## config.mk

```make
export PLATFORM = ihp-sg13g2
export DESIGN_NAME = ows_rom_cmd_ctrl
export DESIGN_NICKNAME = d
export VERILOG_FILES = /design/src/rtl/ows_rom_cmd_ctrl.sv
export SDC_FILE = /design/constraint.sdc
export NUM_CORES = 1
export LEC_CHECK = 0
export ABC_AREA = 1
export BUFFER_PORTS_ARGS = -buffer_cell sg13g2_buf_2
export CORE_MARGIN = 35
export CORE_UTILIZATION = 60
export DETAILED_ROUTE_END_ITERATION = 16
export PLACE_DENSITY = 0.95
export SYNTH_ARGS = -nofsm -noshare
export SYNTH_HDL_FRONTEND = slang
export SYNTH_SLANG_ARGS = --single-unit
export TNS_END_PERCENT = 30
```

## constraint.sdc

```tcl
create_clock -name clk -period 4.86 [get_ports clk]
set_clock_uncertainty 0.05 [all_clocks]
set_input_delay 1.215 -clock clk [delete_from_list [all_inputs] [get_ports clk]]
set_output_delay 1.215 -clock clk [all_outputs]
set_load 0.01 [all_outputs]
```

## src/rtl/ows_rom_cmd_ctrl.sv

```systemverilog
// ows_rom_cmd_ctrl
// ROM-function controller for the 1-wire slave. After each bus reset it
// accepts one ROM command byte and then sequences the 64-bit ROM stream
// (56 UID bits, LSB first, followed by the CRC8 that is computed serially
// over those bits). READ ROM shifts the stream out in read slots. MATCH ROM
// compares each master write bit against the stream. SKIP ROM selects the
// device immediately.
//
// Ports:
//   clk          system clock, rising edge
//   rst          synchronous active-high reset
//   bus_reset    1-cycle pulse, 1-wire reset/presence completed
//   cmd_valid    1-cycle pulse, cmd_byte holds a ROM command
//   cmd_byte     ROM command opcode
//   uid          family code + serial number, captured on each command
//   slot_req     1-cycle pulse, master read slot needs a bit
//   rx_bit_valid 1-cycle pulse, master write slot sampled into rx_bit
//   rx_bit       sampled master bit
//   tx_bit       bit for the current read slot (1 = release bus)
//   tx_bit_valid 1-cycle pulse, one cycle after an accepted slot_req
//   selected     device addressed, function layer may proceed
//   busy         READ_TX or MATCH_RX in progress
//   cmd_err      1-cycle pulse, unsupported ROM opcode received
//
// state    | meaning
// ---------+--------------------------------------------------------------
// IDLE     | after rst, waiting for the first bus reset
// WAIT_CMD | bus reset seen, waiting for the ROM command byte
// READ_TX  | READ ROM: one stream bit per slot_req
// MATCH_RX | MATCH ROM: one stream bit compared per rx_bit_valid
// SELECTED | device addressed, held until bus reset
// LOCKED   | mismatch or unsupported opcode, held until bus reset

module ows_rom_cmd_ctrl #(
  parameter int          UID_SERIAL_DATA_WIDTH = 56,
  parameter int          CRC_WIDTH             = 8,
  parameter logic [7:0]  CMD_READ_ROM          = 8'h33,
  parameter logic [7:0]  CMD_MATCH_ROM         = 8'h55,
  parameter logic [7:0]  CMD_SKIP_ROM          = 8'hCC
) (
  input  logic                              clk,
  input  logic                              rst,
  input  logic                              bus_reset,
  input  logic                              cmd_valid,
  input  logic [7:0]                        cmd_byte,
  input  logic [UID_SERIAL_DATA_WIDTH-1:0]  uid,
  input  logic                              slot_req,
  input  logic                              rx_bit_valid,
  input  logic                              rx_bit,
  output logic                              tx_bit,
  output logic                              tx_bit_valid,
  output logic                              selected,
  output logic                              busy,
  output logic                              cmd_err
);

  localparam int STREAM_LEN = UID_SERIAL_DATA_WIDTH + CRC_WIDTH;
  localparam int IDX_W      = $clog2(STREAM_LEN);
  localparam int CRC_IW     = $clog2(CRC_WIDTH);

  localparam logic [IDX_W-1:0]     LAST_IDX = IDX_W'(STREAM_LEN - 1);
  localparam logic [IDX_W-1:0]     CRC_IDX0 = IDX_W'(UID_SERIAL_DATA_WIDTH);
  // x^8+x^5+x^4+1 in LSB-first form; bit 7 comes from the feedback shift-in.
  localparam logic [CRC_WIDTH-1:0] CRC_POLY = CRC_WIDTH'(8'h0C);

  typedef enum logic [2:0] {
    IDLE,
    WAIT_CMD,
    READ_TX,
    MATCH_RX,
    SELECTED,
    LOCKED
  } state_t;

  state_t                           state;
  logic [IDX_W-1:0]                 bit_idx;
  logic [CRC_WIDTH-1:0]             crc;
  logic [UID_SERIAL_DATA_WIDTH-1:0] uid_reg;

  // Zero-extend the UID to the stream length so bit_idx can index it
  // directly; the upper entries are never selected.
  logic [STREAM_LEN-1:0]            uid_ext;
  logic [CRC_IW-1:0]                crc_sel;
  logic                             in_uid;
  logic                             exp_bit;
  logic                             crc_fb;
  logic [CRC_WIDTH-1:0]             crc_next;
  logic                             at_last;

  assign uid_ext  = {{CRC_WIDTH{1'b0}}, uid_reg};
  assign crc_sel  = CRC_IW'(bit_idx - CRC_IDX0);
  assign in_uid   = (bit_idx < CRC_IDX0);
  assign exp_bit  = in_uid ? uid_ext[bit_idx] : crc[crc_sel];
  assign crc_fb   = crc[0] ^ exp_bit;
  // The CRC only advances over UID bits; it is frozen while being sent.
  assign crc_next = in_uid ? ({crc_fb, crc[CRC_WIDTH-1:1]} ^ (crc_fb ? CRC_POLY : '0))
                           : crc;
  assign at_last  = (bit_idx == LAST_IDX);

  always_ff @(posedge clk) begin
    if (rst) begin
      state        <= IDLE;
      bit_idx      <= '0;
      crc          <= '0;
      uid_reg      <= '0;
      tx_bit       <= 1'b1;
      tx_bit_valid <= 1'b0;
      selected     <= 1'b0;
      busy         <= 1'b0;
      cmd_err      <= 1'b0;
    end else begin
      tx_bit       <= 1'b1;
      tx_bit_valid <= 1'b0;
      cmd_err      <= 1'b0;

      if (bus_reset) begin
        state    <= WAIT_CMD;
        selected <= 1'b0;
        busy     <= 1'b0;
        bit_idx  <= '0;
        crc      <= '0;
      end else begin
        case (state)
          WAIT_CMD: begin
            if (cmd_valid) begin
              uid_reg <= uid;
              if (cmd_byte == CMD_READ_ROM) begin
                state <= READ_TX;
                busy  <= 1'b1;
              end else if (cmd_byte == CMD_MATCH_ROM) begin
                state <= MATCH_RX;
                busy  <= 1'b1;
              end else if (cmd_byte == CMD_SKIP_ROM) begin
                state    <= SELECTED;
                selected <= 1'b1;
              end else begin
                state   <= LOCKED;
                cmd_err <= 1'b1;
              end
            end
          end

          READ_TX: begin
            if (slot_req) begin
              tx_bit       <= exp_bit;
              tx_bit_valid <= 1'b1;
              crc          <= crc_next;
              if (at_last) begin
                state    <= SELECTED;
                selected <= 1'b1;
                busy     <= 1'b0;
              end else begin
                bit_idx <= bit_idx + 1'b1;
              end
            end
          end

          MATCH_RX: begin
            if (rx_bit_valid) begin
              if (rx_bit != exp_bit) begin
                state <= LOCKED;
                busy  <= 1'b0;
              end else begin
                crc <= crc_next;
                if (at_last) begin
                  state    <= SELECTED;
                  selected <= 1'b1;
                  busy     <= 1'b0;
                end else begin
                  bit_idx <= bit_idx + 1'b1;
                end
              end
            end
          end

          IDLE, SELECTED, LOCKED: begin
          end

          default: begin
            state    <= IDLE;
            selected <= 1'b0;
            busy     <= 1'b0;
          end
        endcase
      end
    end
  end

endmodule

```

---- Yosys cells after proc, flatten, opt, wreduce, memory -nomap -nowiden ----
Index checks and enable logic that the tools add are counted.
operators by class
  $add $sub $neg .......................... 2
  order comparisons ....................... 3
  equal/unequal tests ..................... 22
  muxes and demuxes ....................... 45
  bitwise logic cells ..................... 8
  reduce and logical (&&, ||, !) cells .... 13
operator list
  kind                                                 count
  2-to-1 mux 8 bit                                     4
  2-to-1 mux 6 bit                                     4
  2-to-1 mux 1 bit                                     22
  2-to-1 mux 3 bit                                     7
  != test 2 bit, second input constant                 8
  one-hot mux 8 bit (2 select lines)                   1
  != test 3 bit, second input constant                 4
  one-hot mux 3 bit (4 select lines)                   1
  one-hot mux 6 bit (2 select lines)                   1
  AND reduction 4 bit                                  3
  equality test 8 x 6 -> 1 bit, second input constant  1
  equality test 8 x 7 -> 1 bit, second input constant  1
  equality test 8 bit, second input constant           1
  one-hot mux 1 bit (4 select lines)                   2
  AND reduction 8 bit                                  1
  bitwise XOR 8 x 4 -> 8 bit                           1
  < comparator 6 x 7 -> 1 bit, second input constant   1
  adder 6 x 1 -> 6 bit, second input constant          1
  binary-select mux 1 bit (select 6 bit)               1
  equality test 3 x 2 -> 1 bit, second input constant  2
  equality test 3 bit, second input constant           2
  equality test 6 bit, second input constant           1
  < comparator 6 bit, second input constant            1
  NOT 1 bit                                            6
  15 further kinds                                     16
word-level totals
  bits in registers ....................... 78
  input port bits ......................... 71
  output and inout bits ................... 5

---- Depth between registers and ports, before layout ----
Gate-level depths: netlist (run 1).
  depth in word-level cells ............... 11
  mapped depth ............................ 20
  depth with buffers taken out ............ 18

---- Worst setup path before layout (run 1) ----
No wires, ideal clock.
  kind .................................... input port to flip-flop
  from .................................... in cmd_byte[6]
  to ...................................... reg selected
  arrival ................................. 1.866 ns
  data required time ...................... 4.684 ns
  setup slack ............................. 2.818 ns
  stages on the path ...................... 9
  path buffers ............................ 0
  cell sequence ........................... inv_1 > nor4_1 > nor2b_1 > nor2_1 > inv_1 > nand2_1 > a21oi_1 > nand2_1 > a21oi_1
on the way
  longest elaborated chain between the ends .. 3
RTL lines
  item                                               RTL line  source
  start: declaration                                 45        input logic [7:0] cmd_byte,
  equality test 8 bit, or another cell as far along  133       end else if (cmd_byte == CMD_SKIP_ROM) begin
  != test 2 bit (no source line)                     n/a
  AND reduction 8 bit (no source line) *             n/a
  end signal: assignment                             135       selected <= 1'b1;
  end signal: assignment                             150       selected <= 1'b1;
  end signal: assignment                             167       selected <= 1'b1;
  end: declaration                                   52        output logic selected,
Mark *: on every way between the ends. The rest lies on a longest branch, timed or not.
A chain may end at the register's enable or synchronous reset.

---- Final worst setup path (run 1) ----
  from .................................... reg bit_idx[1]
  to ...................................... reg crc[6]
on the way
  longest elaborated chain between the ends .. 7
RTL lines
  item                                    RTL line  source
  start: declaration                      76        logic [IDX_W-1:0] bit_idx;
  start signal: assignment                153       bit_idx <= bit_idx + 1'b1;
  start signal: assignment                170       bit_idx <= bit_idx + 1'b1;
  subtractor 3 x 1 -> 3 bit               91        assign crc_sel = CRC_IW'(bit_idx - CRC_IDX0);
  binary-select mux 1 bit (select 3 bit)  93        assign exp_bit = in_uid ? uid_ext[bit_idx] : crc[crc_sel];
  2-to-1 mux 1 bit (implied by the code)  93
  2-to-1 mux 1 bit                        93
  != test 1 bit                           160       if (rx_bit != exp_bit) begin
  != test 2 bit (no source line)          n/a
  AND reduction 4 bit (no source line)    n/a
  end signal: assignment                  147       crc <= crc_next;
  end signal: assignment                  164       crc <= crc_next;
  end: declaration                        77        logic [CRC_WIDTH-1:0] crc;
Parallel ways exist; a longest one is shown, timed or not. The select of a mux whose other input is x is not followed.

==> summary.txt, run 1 <==
Post-route ant nets: 0
Total clock buffers created by CTS: 17
Finish-stage setup viols: 0
Number of warning messages in the yosys log: 1
Most used DFF post-synth: dfrbpq_1
Violated checks: fanout limit
Number of filler instances in the final layout: 593
Gr ovfl total: 0
Post-detailed-placement half-perimeter wirelength: 13,700 um
TritonCTS clock tree: done
N_taps: 0
Combined flip-flop and latch cell area: 0.00382 mm^2
ANT cells: 0
Fraction of final layout cells with drive strength greater than 1: 0.156
Flop and latch count out of synthesis: 78
Worst reg-to-reg setup slack: 2420 ps
GRT Resource Usage Total: 0.0680
CP Cell Sequence: buf_1 -> nand2_2 -> nor2_1 -> nor2_2 -> nand2_1 -> nand3_1 -> nand3_1 -> nand2_2 -> nand3_1 -> nand3_1 -> nand3_1 -> buf_1 -> buf_1 -> nand2_1 -> nand2_1 -> nor2_1
Net count of the finished layout: 815
Number of search-and-repair iterations in the first detailed-routing pass: 4
Number of global-route vias before repair: 4,076
Top-area cell type share of the netlist area: 0.473
Starting density of the core: 0.637
Setup repair bufs after CTS: 0
# DRC: 0
Via total after detailed routing: 4,185
Class of the tightest hold or removal check: flop to flop
Endpoint type of the worst setup path: flop
Sequential share of power: 0.642
Outcome: complete, but fails checks
Number of sinks driven by the clock tree: 78
Count of H-tree levels built during CTS: 4
Layout area overhead: 17.3%
Wire length of the first global-routing pass: 26,900 um
Clock buffer depth: 2
Proportion of synthesized area in mux cells: 0
Int Pwr: 0.00118 W
Switching power summed over all nets: 0.000228 W
Post-detailed-routing wire length: 17,400 um
Number of cells produced by synthesis: 568
Synth Area per Inst: 14.2 um^2
Leading post-synthesis cells by instance count: 86 x inv_1, 84 x nand2_1, 79 x a21oi_1
Post-CTS sizing: 0
Simple-gate share of the synthesized area: 0.214
Leak: 251 nW
Worst path max stage delay: 300 ps
Initial antenna violation count: 0
Routability congestion estimate: 0.543
Height of the die: 186 um
Count of input and output buffers: 75
Pwr/cell area: 149 mW/mm^2
Final Critical Period: 2440 ps
FP Rows: 29
Measured slew at the worst slew-check pin: 324 ps
I/O pin count: 76
Part of the power in the clock network: 0.295
Max-slew headroom: 0.871
Maximum resistive drop on vdd: 2.53 mV
Comb pwr share: 0.063
Number of hold-repair buffers added at the cts stage: 0
RSZ-0062 raised after global routing: no
Crit path required time: 5030 ps
Average detailed-routed wire length per instance: 23.4 um
Synth top area cells: dfrbpq_1 47%, a21oi_1 8.9%, o21ai_1 7.6%
CP Launch Type: flop
Clk Tree Root Cell: buf_4
Combinational family with the most area after synthesis: simple AND/OR/NAND/NOR gates
Die footprint: 0.0346 mm^2
Cell taking the most area after synthesis: dfrbpq_1
Parity-gate share of the synthesized area counting xor and xnor cells: 0.0108
Synth Cell Area: 0.00808 mm^2
Count of pins over their slew limit: 0
Cell seen most often among critical-path stages: nand3_1
Area of the multi-input gates: 0.00319 mm^2
Clock Latency Late Sink: 340 ps
Switch share: 0.162
Total negative slack: 0 ps
Detailed-route vias per instance: 5.63
Final core utilization: 0.748
CP max-delay cell: buf_1
Arrival time worst endpoint: 2600 ps
Post-route fraction of the period consumed by the critical path: 0.501
Pins over their fanout limit: 1
Horizontal extent of the die: 186 um
Buffering stage count on the worst path with inverters included: 3
Fmax: 0.410 GHz
Dominant cell by count in the synthesized netlist: inv_1
First-iteration detailed-routing DRC count: 312
Number of hold violations in the final report: 0
Area of the core: 0.0127 mm^2
Largest delay share family, worst path: simple AND/OR/NAND/NOR gates
Synthesized-area fraction occupied by ao, oa, aoi and oai cells: 0.170
Pin count of the biggest net entering global routing: 17
Fraction of the yosys area taken by sequential cells: 0.473
# Max-Cap Violations: 0
Worst setup path category: flop to flop
CTS clk-pin slew, worst paths: 30 ps
Largest register FFs: 56
Cell variety after synth: 28
Crit Path Max Fanout: 8
## final timing paths
check               from     endpoint  cells after the start
min          uid_reg[40]  uid_reg[40]                      2
max reg2reg   bit_idx[1]       crc[6]                     16
min reg2reg  uid_reg[40]  uid_reg[40]                      2
max           bit_idx[1]       crc[6]                     16
## cells by family after synthesis
kind of cell,count (synthesis)
other cells,1
xor+xnor,6
flops,78
buf+inv,125
compound gates,150
simple gates,208
## cell type report
type	count	area share
sequential	78	0.403
multi-input combinational	364	0.336
timing repair buffer	116	0.103
tie	78	0.0597
inverter	89	0.0551
clock buffer	17	0.0413
clock inverter	2	0.00115
## power by group through the flow
stage                     Clock [W]  Sequential [W]  Combinational (W)
after floorplan                   0        0.000911          0.0000521
after global routing       0.000444        0.000906          0.0000993
after global placement            0        0.000913          0.0000811
final                      0.000416        0.000905          0.0000887
after detailed placement          0        0.000914          0.0000851
after CTS                  0.000421        0.000905          0.0000866
## through the flow
stage	hold WS, ps	cell area, um^2	cells	power [W]	setup slack [ps]
after floorplan	216	8640	645	0.000963	2820
after global placement	227	9080	725	0.000994	2330
after detailed placement	232	9080	725	0.000999	2270
after CTS	242	9480	744	0.00141	2440
after global routing	252	9480	744	0.00145	2250
final	242	9480	744	0.00141	2420
## routing by layer
layer	track usage	wire, um	up-vias
Metal5	0	24	-
Metal4	0.00153	892	6
Metal3	0.105	7550	165
Metal2	0.172	8920	1840
Metal1	-	-	2174
## placed cells by master (no fill, tap or decap), drive strengths merged, types with 3 or more instances in the layout
| master | netlist | routed |
|---|---|---|
| buf | 36 | 133 |
| tiehi | 1 | 78 |
| nor3 | 4 | 4 |
| nand3 | 41 | 41 |
| nand4 | 7 | 7 |
| nor4 | 3 | 3 |
| nand2 | 93 | 93 |
| nand2b | 3 | 3 |
| o21ai | 68 | 68 |
| inv | 89 | 91 |
| dfrbpq | 78 | 78 |
| xnor2 | 5 | 5 |
| nor2b | 9 | 9 |
| a21oi | 80 | 80 |
| nor2 | 47 | 47 |
## tightest hold or removal path, delay by kind of cell (launching register included)
family / cells / cell delay, ps
AO/OA/AOI/OAI: 1 / 50
buffers and inverters: 1 / 40
flip-flops: 1 / 170
Power figures use the tool's default switching activity.
==> run 2, diff against run 1 <==
--- a/config.mk
+++ b/config.mk
@@ -8,9 +8,9 @@
 export ABC_AREA = 1
 export BUFFER_PORTS_ARGS = -buffer_cell sg13g2_buf_2
 export CORE_MARGIN = 35
-export CORE_UTILIZATION = 60
+export CORE_UTILIZATION = 57
 export DETAILED_ROUTE_END_ITERATION = 16
-export PLACE_DENSITY = 0.95
+export PLACE_DENSITY = 0.92
 export SYNTH_ARGS = -nofsm -noshare
 export SYNTH_HDL_FRONTEND = slang
 export SYNTH_SLANG_ARGS = --single-unit
==> constraint.sdc (replaced) <==
create_clock -name clk -period 2.5 [get_ports clk]
set_clock_uncertainty 0.05 [all_clocks]
set_input_delay 0.625 -clock clk [delete_from_list [all_inputs] [get_ports clk]]
set_output_delay 0.625 -clock clk [all_outputs]
set_load 0.01 [all_outputs]
==> run 2 against run 1 <==
The flow still finishes with violations (fanout limit). Combinational power up 96%. Sequential share of layout area down 0.12 points. Wire length is 1.5% higher. Hold slack got worse by 2.7 ps. Via count shrank 0.76%. Clock-buffer cell count is the same. Register-to-register slack worse by 2200 ps. Clock power rose by 93%. Setup slack lost 2200 ps. Flip-flop and latch count is the same. Die area increased by 3.3%.
==> summary.txt, run 2 (synthesis gave the netlist of run 1 again) <==
Outcome: complete, but fails checks
Violated checks: fanout limit
CP Cell Sequence: buf_1 -> buf_1 -> a21oi_1 -> o21ai_1 -> nand2_1 -> nand2_1 -> nand2_1 -> nor2b_2 -> nand2_2 -> nand3_1 -> nand3_1 -> nand3_1 -> buf_1 -> nand2_1 -> nand2_1 -> nor2_1
Clk Tree Root Cell: buf_4
Starting density of the core: 0.601
Clock Latency Late Sink: 330 ps
Number of hold-repair buffers added at the cts stage: 0
Count of pins over their slew limit: 0
Post-detailed-placement half-perimeter wirelength: 14,200 um
# Max-Cap Violations: 0
Measured slew at the worst slew-check pin: 486 ps
Number of cells traversed by the worst register-to-register path: 16
RSZ-0062 raised after global routing: no
Pin count of the biggest net entering global routing: 17
Via total after detailed routing: 4,153
Cell seen most often among critical-path stages: nand2_1
Crit path required time: 2660 ps
Die footprint: 0.0357 mm^2
Pins over their fanout limit: 1
Pwr/cell area: 288 mW/mm^2
Routability congestion estimate: 0.566
Setup slack after placement: 350 ps
Worst setup path category: flop to flop
End of the worst register-to-register path: crc[6]
Number of filler instances in the final layout: 647
Detailed-route vias per instance: 5.55
Final worst setup slack: 272 ps
Endpoint type of the worst setup path: flop
Post-route fraction of the period consumed by the critical path: 0.891
Leak: 296 nW
CP Launch Type: flop
Hold Crit Start: uid_reg[34]
FP Rows: 30
CP max-delay cell: dfrbpq_1
Worst reg-to-reg setup slack: 270 ps
Tightest hold margin: 239 ps
Horizontal extent of the die: 189 um
N_taps: 0
Total negative slack: 0 ps
Setup repair bufs after CTS: 0
Height of the die: 189 um
Clock buffer depth: 2
Post-route ant nets: 0
Post-CTS sizing: 0
Worst path max stage delay: 330 ps
Wire length of the first global-routing pass: 27,200 um
Maximum resistive drop on vdd: 6.81 mV
Net count of the finished layout: 819
Gr ovfl total: 0
Total clock buffers created by CTS: 17
Fraction of final layout cells with drive strength greater than 1: 0.155
Average detailed-routed wire length per instance: 23.6 um
Most frequent standard cell in the layout excluding fill and tap cells: inv_1
Layout area overhead: 17.7%
Largest register FFs: 56
Post-detailed-routing wire length: 17,600 um
Number of sinks driven by the clock tree: 78
Count of H-tree levels built during CTS: 4
I/O pin count: 76
Number of global-route vias before repair: 4,105
Power consumption: 0.00274 W
Number of hold violations in the final report: 0
ANT cells: 0
# DRC: 0
GRT Resource Usage Total: 0.0663
Hold Path Depth: 2
TritonCTS clock tree: done
Endpoint of the worst hold path: uid_reg[34]
First-iteration detailed-routing DRC count: 247
Number of search-and-repair iterations in the first detailed-routing pass: 4
Max-slew headroom: 0.806
Class of the tightest hold or removal check: flop to flop
Finish-stage setup viols: 0
Crit Path Max Fanout: 8
Area of the core: 0.0134 mm^2
Worst R2R Start: bit_idx[0]
Fmax: 0.449 GHz
CTS clk-pin slew, worst paths: 30 ps
Count of input and output buffers: 75
Arrival time worst endpoint: 2390 ps
Initial antenna violation count: 0
Highest-count cells in the layout ignoring fill and taps: 88 x inv_1, 84 x nand2_1, 79 x a21oi_1, 78 x dfrbpq_1, 78 x tiehi
Final Critical Period: 2230 ps
run 2: changes by cell type in the layout (fill, tap and decap cells not counted), sizes merged:
| cell | previous run | this run |
|---|---|---|
| buf | 133 | 137 |
run 2: stage by stage:
step / cells / utilization / cell area [um^2]
global route: 748 / 0.707 / 9510
detailed placement: 729 / 0.677 / 9110
finish: 748 / 0.707 / 9510
CTS: 748 / 0.707 / 9510
global placement: 729 / 0.677 / 9110
floorplan: 645 / - / 8640
run 2: critical path, delay by kind of cell (launching register included):
family / cells / cell delay, ps
AO/OA/AOI/OAI: 2 / 170
buffers and inverters: 3 / 590
flip-flops: 1 / 330
AND/OR/NAND/NOR: 11 / 950
run 2: area by class of cell:
type | count | area, um^2 | share of cell area
flip-flops and latches | 78 | 3820 | 0.402
clock inverters | 2 | 10.9 | 0.00114
repair buffers | 120 | 1010 | 0.106
inverters | 89 | 523 | 0.0550
clock buffers | 17 | 392 | 0.0412
multi-input cells | 364 | 3190 | 0.335
tie cells | 78 | 566 | 0.0595
run 2: report_power, final:
group | internal (W) | total [W] | switching (W)
combinational | 0.0000668 | 0.000174 | 0.000108
sequential | 0.00175 | 0.00176 | 0.0000142
clock | 0.000484 | 0.000801 | 0.000316
total | 0.00230 | 0.00273 | 0.000438
run 2: per-layer routing:
| layer | global-route usage | vias to the layer above | wire length (um) |
|---|---|---|---|
| Metal5 | 0 | - | 42 |
| Metal3 | 0.101 | 145 | 7540 |
| Metal1 | - | 2176 | - |
| Metal2 | 0.168 | 1827 | 8970 |
| Metal4 | 0.00241 | 5 | 1090 |
run 2: worst max-delay path by stage:
| stage | start | to | slack (ps) | cells past startpoint |
|---|---|---|---|---|
| after floorplan | bit_idx[1] | bit_idx[0] | 970 | 17 |
| after global placement | bit_idx[0] | crc[5] | 500 | 14 |
| after detailed placement | bit_idx[0] | crc[6] | 350 | 16 |
| after CTS | bit_idx[0] | crc[6] | 320 | 17 |
| after global routing | bit_idx[0] | crc[6] | 110 | 17 |
| final | bit_idx[0] | crc[6] | 270 | 16 |
==> run 3, diff against run 2 <==
--- a/config.mk
+++ b/config.mk
@@ -7,6 +7,7 @@
 export LEC_CHECK = 0
 export ABC_AREA = 1
 export BUFFER_PORTS_ARGS = -buffer_cell sg13g2_buf_2
+export CORE_ASPECT_RATIO = 1.25
 export CORE_MARGIN = 35
 export CORE_UTILIZATION = 57
 export DETAILED_ROUTE_END_ITERATION = 16
==> run 3 against run 2 <==
The flow still finishes with violations (fanout limit). Sequential share of layout area about the same. Combinational power about the same. Fmax up 0.73%. Register-to-register slack better by 20 ps. Critical endpoint is now bit_idx[0]. Utilization down 1.0 points. Wire length down 2.7%. Total power down 0.14%. Non-clock buffer count down 2. Sequential power about the same. Die area up 0.29%. Hold slack better by 1.9 ps. Via count about the same.
==> summary.txt, run 3 (synthesis gave the netlist of run 1 again) <==
# Max-Cap Violations: 0
CP Launch Type: flop
Starting density of the core: 0.593
Start point of the critical path: bit_idx[0]
CTS clk-pin slew, worst paths: 40 ps
Number of hold violations in the final report: 0
Leak: 312 nW
Total clock buffers created by CTS: 17
Metal4 layer wire length in the routed design: 882 um
Pwr/cell area: 287 mW/mm^2
Initial antenna violation count: 0
Crit path required time: 2660 ps
Violated checks: fanout limit
Fraction of final layout cells with drive strength greater than 1: 0.162
RSZ-0062 raised after global routing: no
Net count of the finished layout: 817
Fmax: 0.452 GHz
Horizontal extent of the die: 177 um
Number of non-filler instances in the completed layout: 746
# DRC: 0
Layout area overhead: 17.6%
Post-detailed-routing wire length: 17,200 um
Count of input and output buffers: 75
Post-CTS sizing: 0
Average detailed-routed wire length per instance: 23.0 um
Outcome: complete, but fails checks
Hold Crit Start: uid_reg[26]
Highest metal layer used by the detailed router: Metal4
Crit Path Max Fanout: 8
Height of the die: 203 um
Comb pwr share: 0.063
TritonCTS clock tree: done
GRT Resource Usage Total: 0.0656
Arrival time worst endpoint: 2380 ps
Number of sinks driven by the clock tree: 78
Class of the tightest hold or removal check: flop to flop
Max-slew headroom: 0.881
Count of H-tree levels built during CTS: 4
Number of search-and-repair iterations in the first detailed-routing pass: 4
Clk Tree Root Cell: buf_4
Count of pins over their slew limit: 0
Measured slew at the worst slew-check pin: 299 ps
Largest register FFs: 56
Metal2 wire length: 9920 um
Setup repair bufs after CTS: 0
Total negative slack: 0 ps
Die footprint: 0.0359 mm^2
Switch share: 0.159
Part of the power in the clock network: 0.293
Pins over their fanout limit: 1
Setup slack after placement: 318 ps
Sequential share of power: 0.644
Finish-stage setup viols: 0
N_taps: 0
Post-route ant nets: 0
Number of cells in the design after placement: 727
Post-detailed-placement cell area: 0.00910 mm^2
Post-route fraction of the period consumed by the critical path: 0.885
Area of the core: 0.0136 mm^2
Final worst setup slack: 288 ps
Routability congestion estimate: 0.520
Detailed-route vias per instance: 5.57
FP Rows: 34
Worst path max stage delay: 300 ps
Worst R2R Start: bit_idx[0]
Clock buffer depth: 2
Switching power summed over all nets: 0.000434 W
Post-detailed-placement half-perimeter wirelength: 14,100 um
Endpoint type of the worst setup path: flop
Via total after detailed routing: 4,154
Maximum resistive drop on vdd: 6.11 mV
Cell seen most often among critical-path stages: nand3_1
Buffering stage count on the worst path with inverters included: 3
Power consumption: 0.00273 W
Worst setup path category: flop to flop
Final Critical Period: 2210 ps
Wire length of the first global-routing pass: 26,800 um
Post-route cell area: 0.00950 mm^2
CP Cell Sequence: buf_1 -> buf_1 -> nand2_1 -> nand3_1 -> nand3_1 -> nand3_1 -> nand3_1 -> nand2_2 -> nand3_1 -> nand3_1 -> buf_1 -> nand3_1 -> nand2_1 -> nand2_2 -> nor2_2
I/O pin count: 76
Largest delay share family, worst path: simple AND/OR/NAND/NOR gates
First-iteration detailed-routing DRC count: 312
Highest-count cells in the layout ignoring fill and taps: 88 x inv_1, 84 x nand2_1, 80 x buf_2, 79 x a21oi_1
Most frequent standard cell in the layout excluding fill and tap cells: inv_1
Routed length on Metal3: 6370 um
Gr ovfl total: 0
ANT cells: 0
Int Pwr: 0.00230 W
Pin count of the biggest net entering global routing: 17
CP max-delay cell: dfrbpq_1
Number of global-route vias before repair: 4,007
Clock Latency Late Sink: 340 ps
Number of hold-repair buffers added at the cts stage: 0
[run 3: cell count changes in the layout (fill, tap and decap cells not counted)]
cell   before  now
buf_2      75   80
buf_1      45   38
[run 3: layout make-up]
type / count / area, um^2
Clock inverter: 2 / 10.9
Fill cell: 643 / 4130
Tie cell: 78 / 566
Inverter: 89 / 523
Multi-Input combinational cell: 364 / 3190
Timing Repair Buffer: 118 / 1000
Sequential cell: 78 / 3820
Clock buffer: 17 / 392
[run 3: power groups by stage]
stage                     Clock, W  Combinational (W)  Sequential [W]
final                     0.000799           0.000172         0.00176
after global routing      0.000858           0.000194         0.00176
after CTS                 0.000814           0.000168         0.00176
after detailed placement         0           0.000167         0.00178
after global placement           0           0.000159         0.00177
after floorplan                  0           0.000101         0.00177
[run 3: per-layer routing]
| metal | GRT usage | up-vias |
|---|---|---|
| Metal1 | - | 2177 |
| Metal2 | 0.179 | 1803 |
| Metal3 | 0.0900 | 174 |
| Metal4 | 0.00229 | 0 |
| Metal5 | 0 | - |
[run 3: worst paths after layout]
kind                      end  slack (ps)  cells after the start
setup / recovery   bit_idx[0]         290                     15
hold / removal    uid_reg[26]         240                      2
setup reg to reg   bit_idx[0]         290                     15
hold reg to reg   uid_reg[26]         240                      2
[run 3: through the flow]
stage | hold WS [ps] | utilization
after global routing | 254 | 0.697
after detailed placement | 229 | 0.668
after floorplan | 216 | -
after CTS | 239 | 0.697
after global placement | 229 | 0.668
final | 241 | 0.697
[run 3: worst min-delay path: cells and delay by family, from the launching register on]
kind | cells | cell delay [ps]
flip-flops | 1 | 180
AO/OA/AOI/OAI | 1 | 50
buffers and inverters | 1 | 40
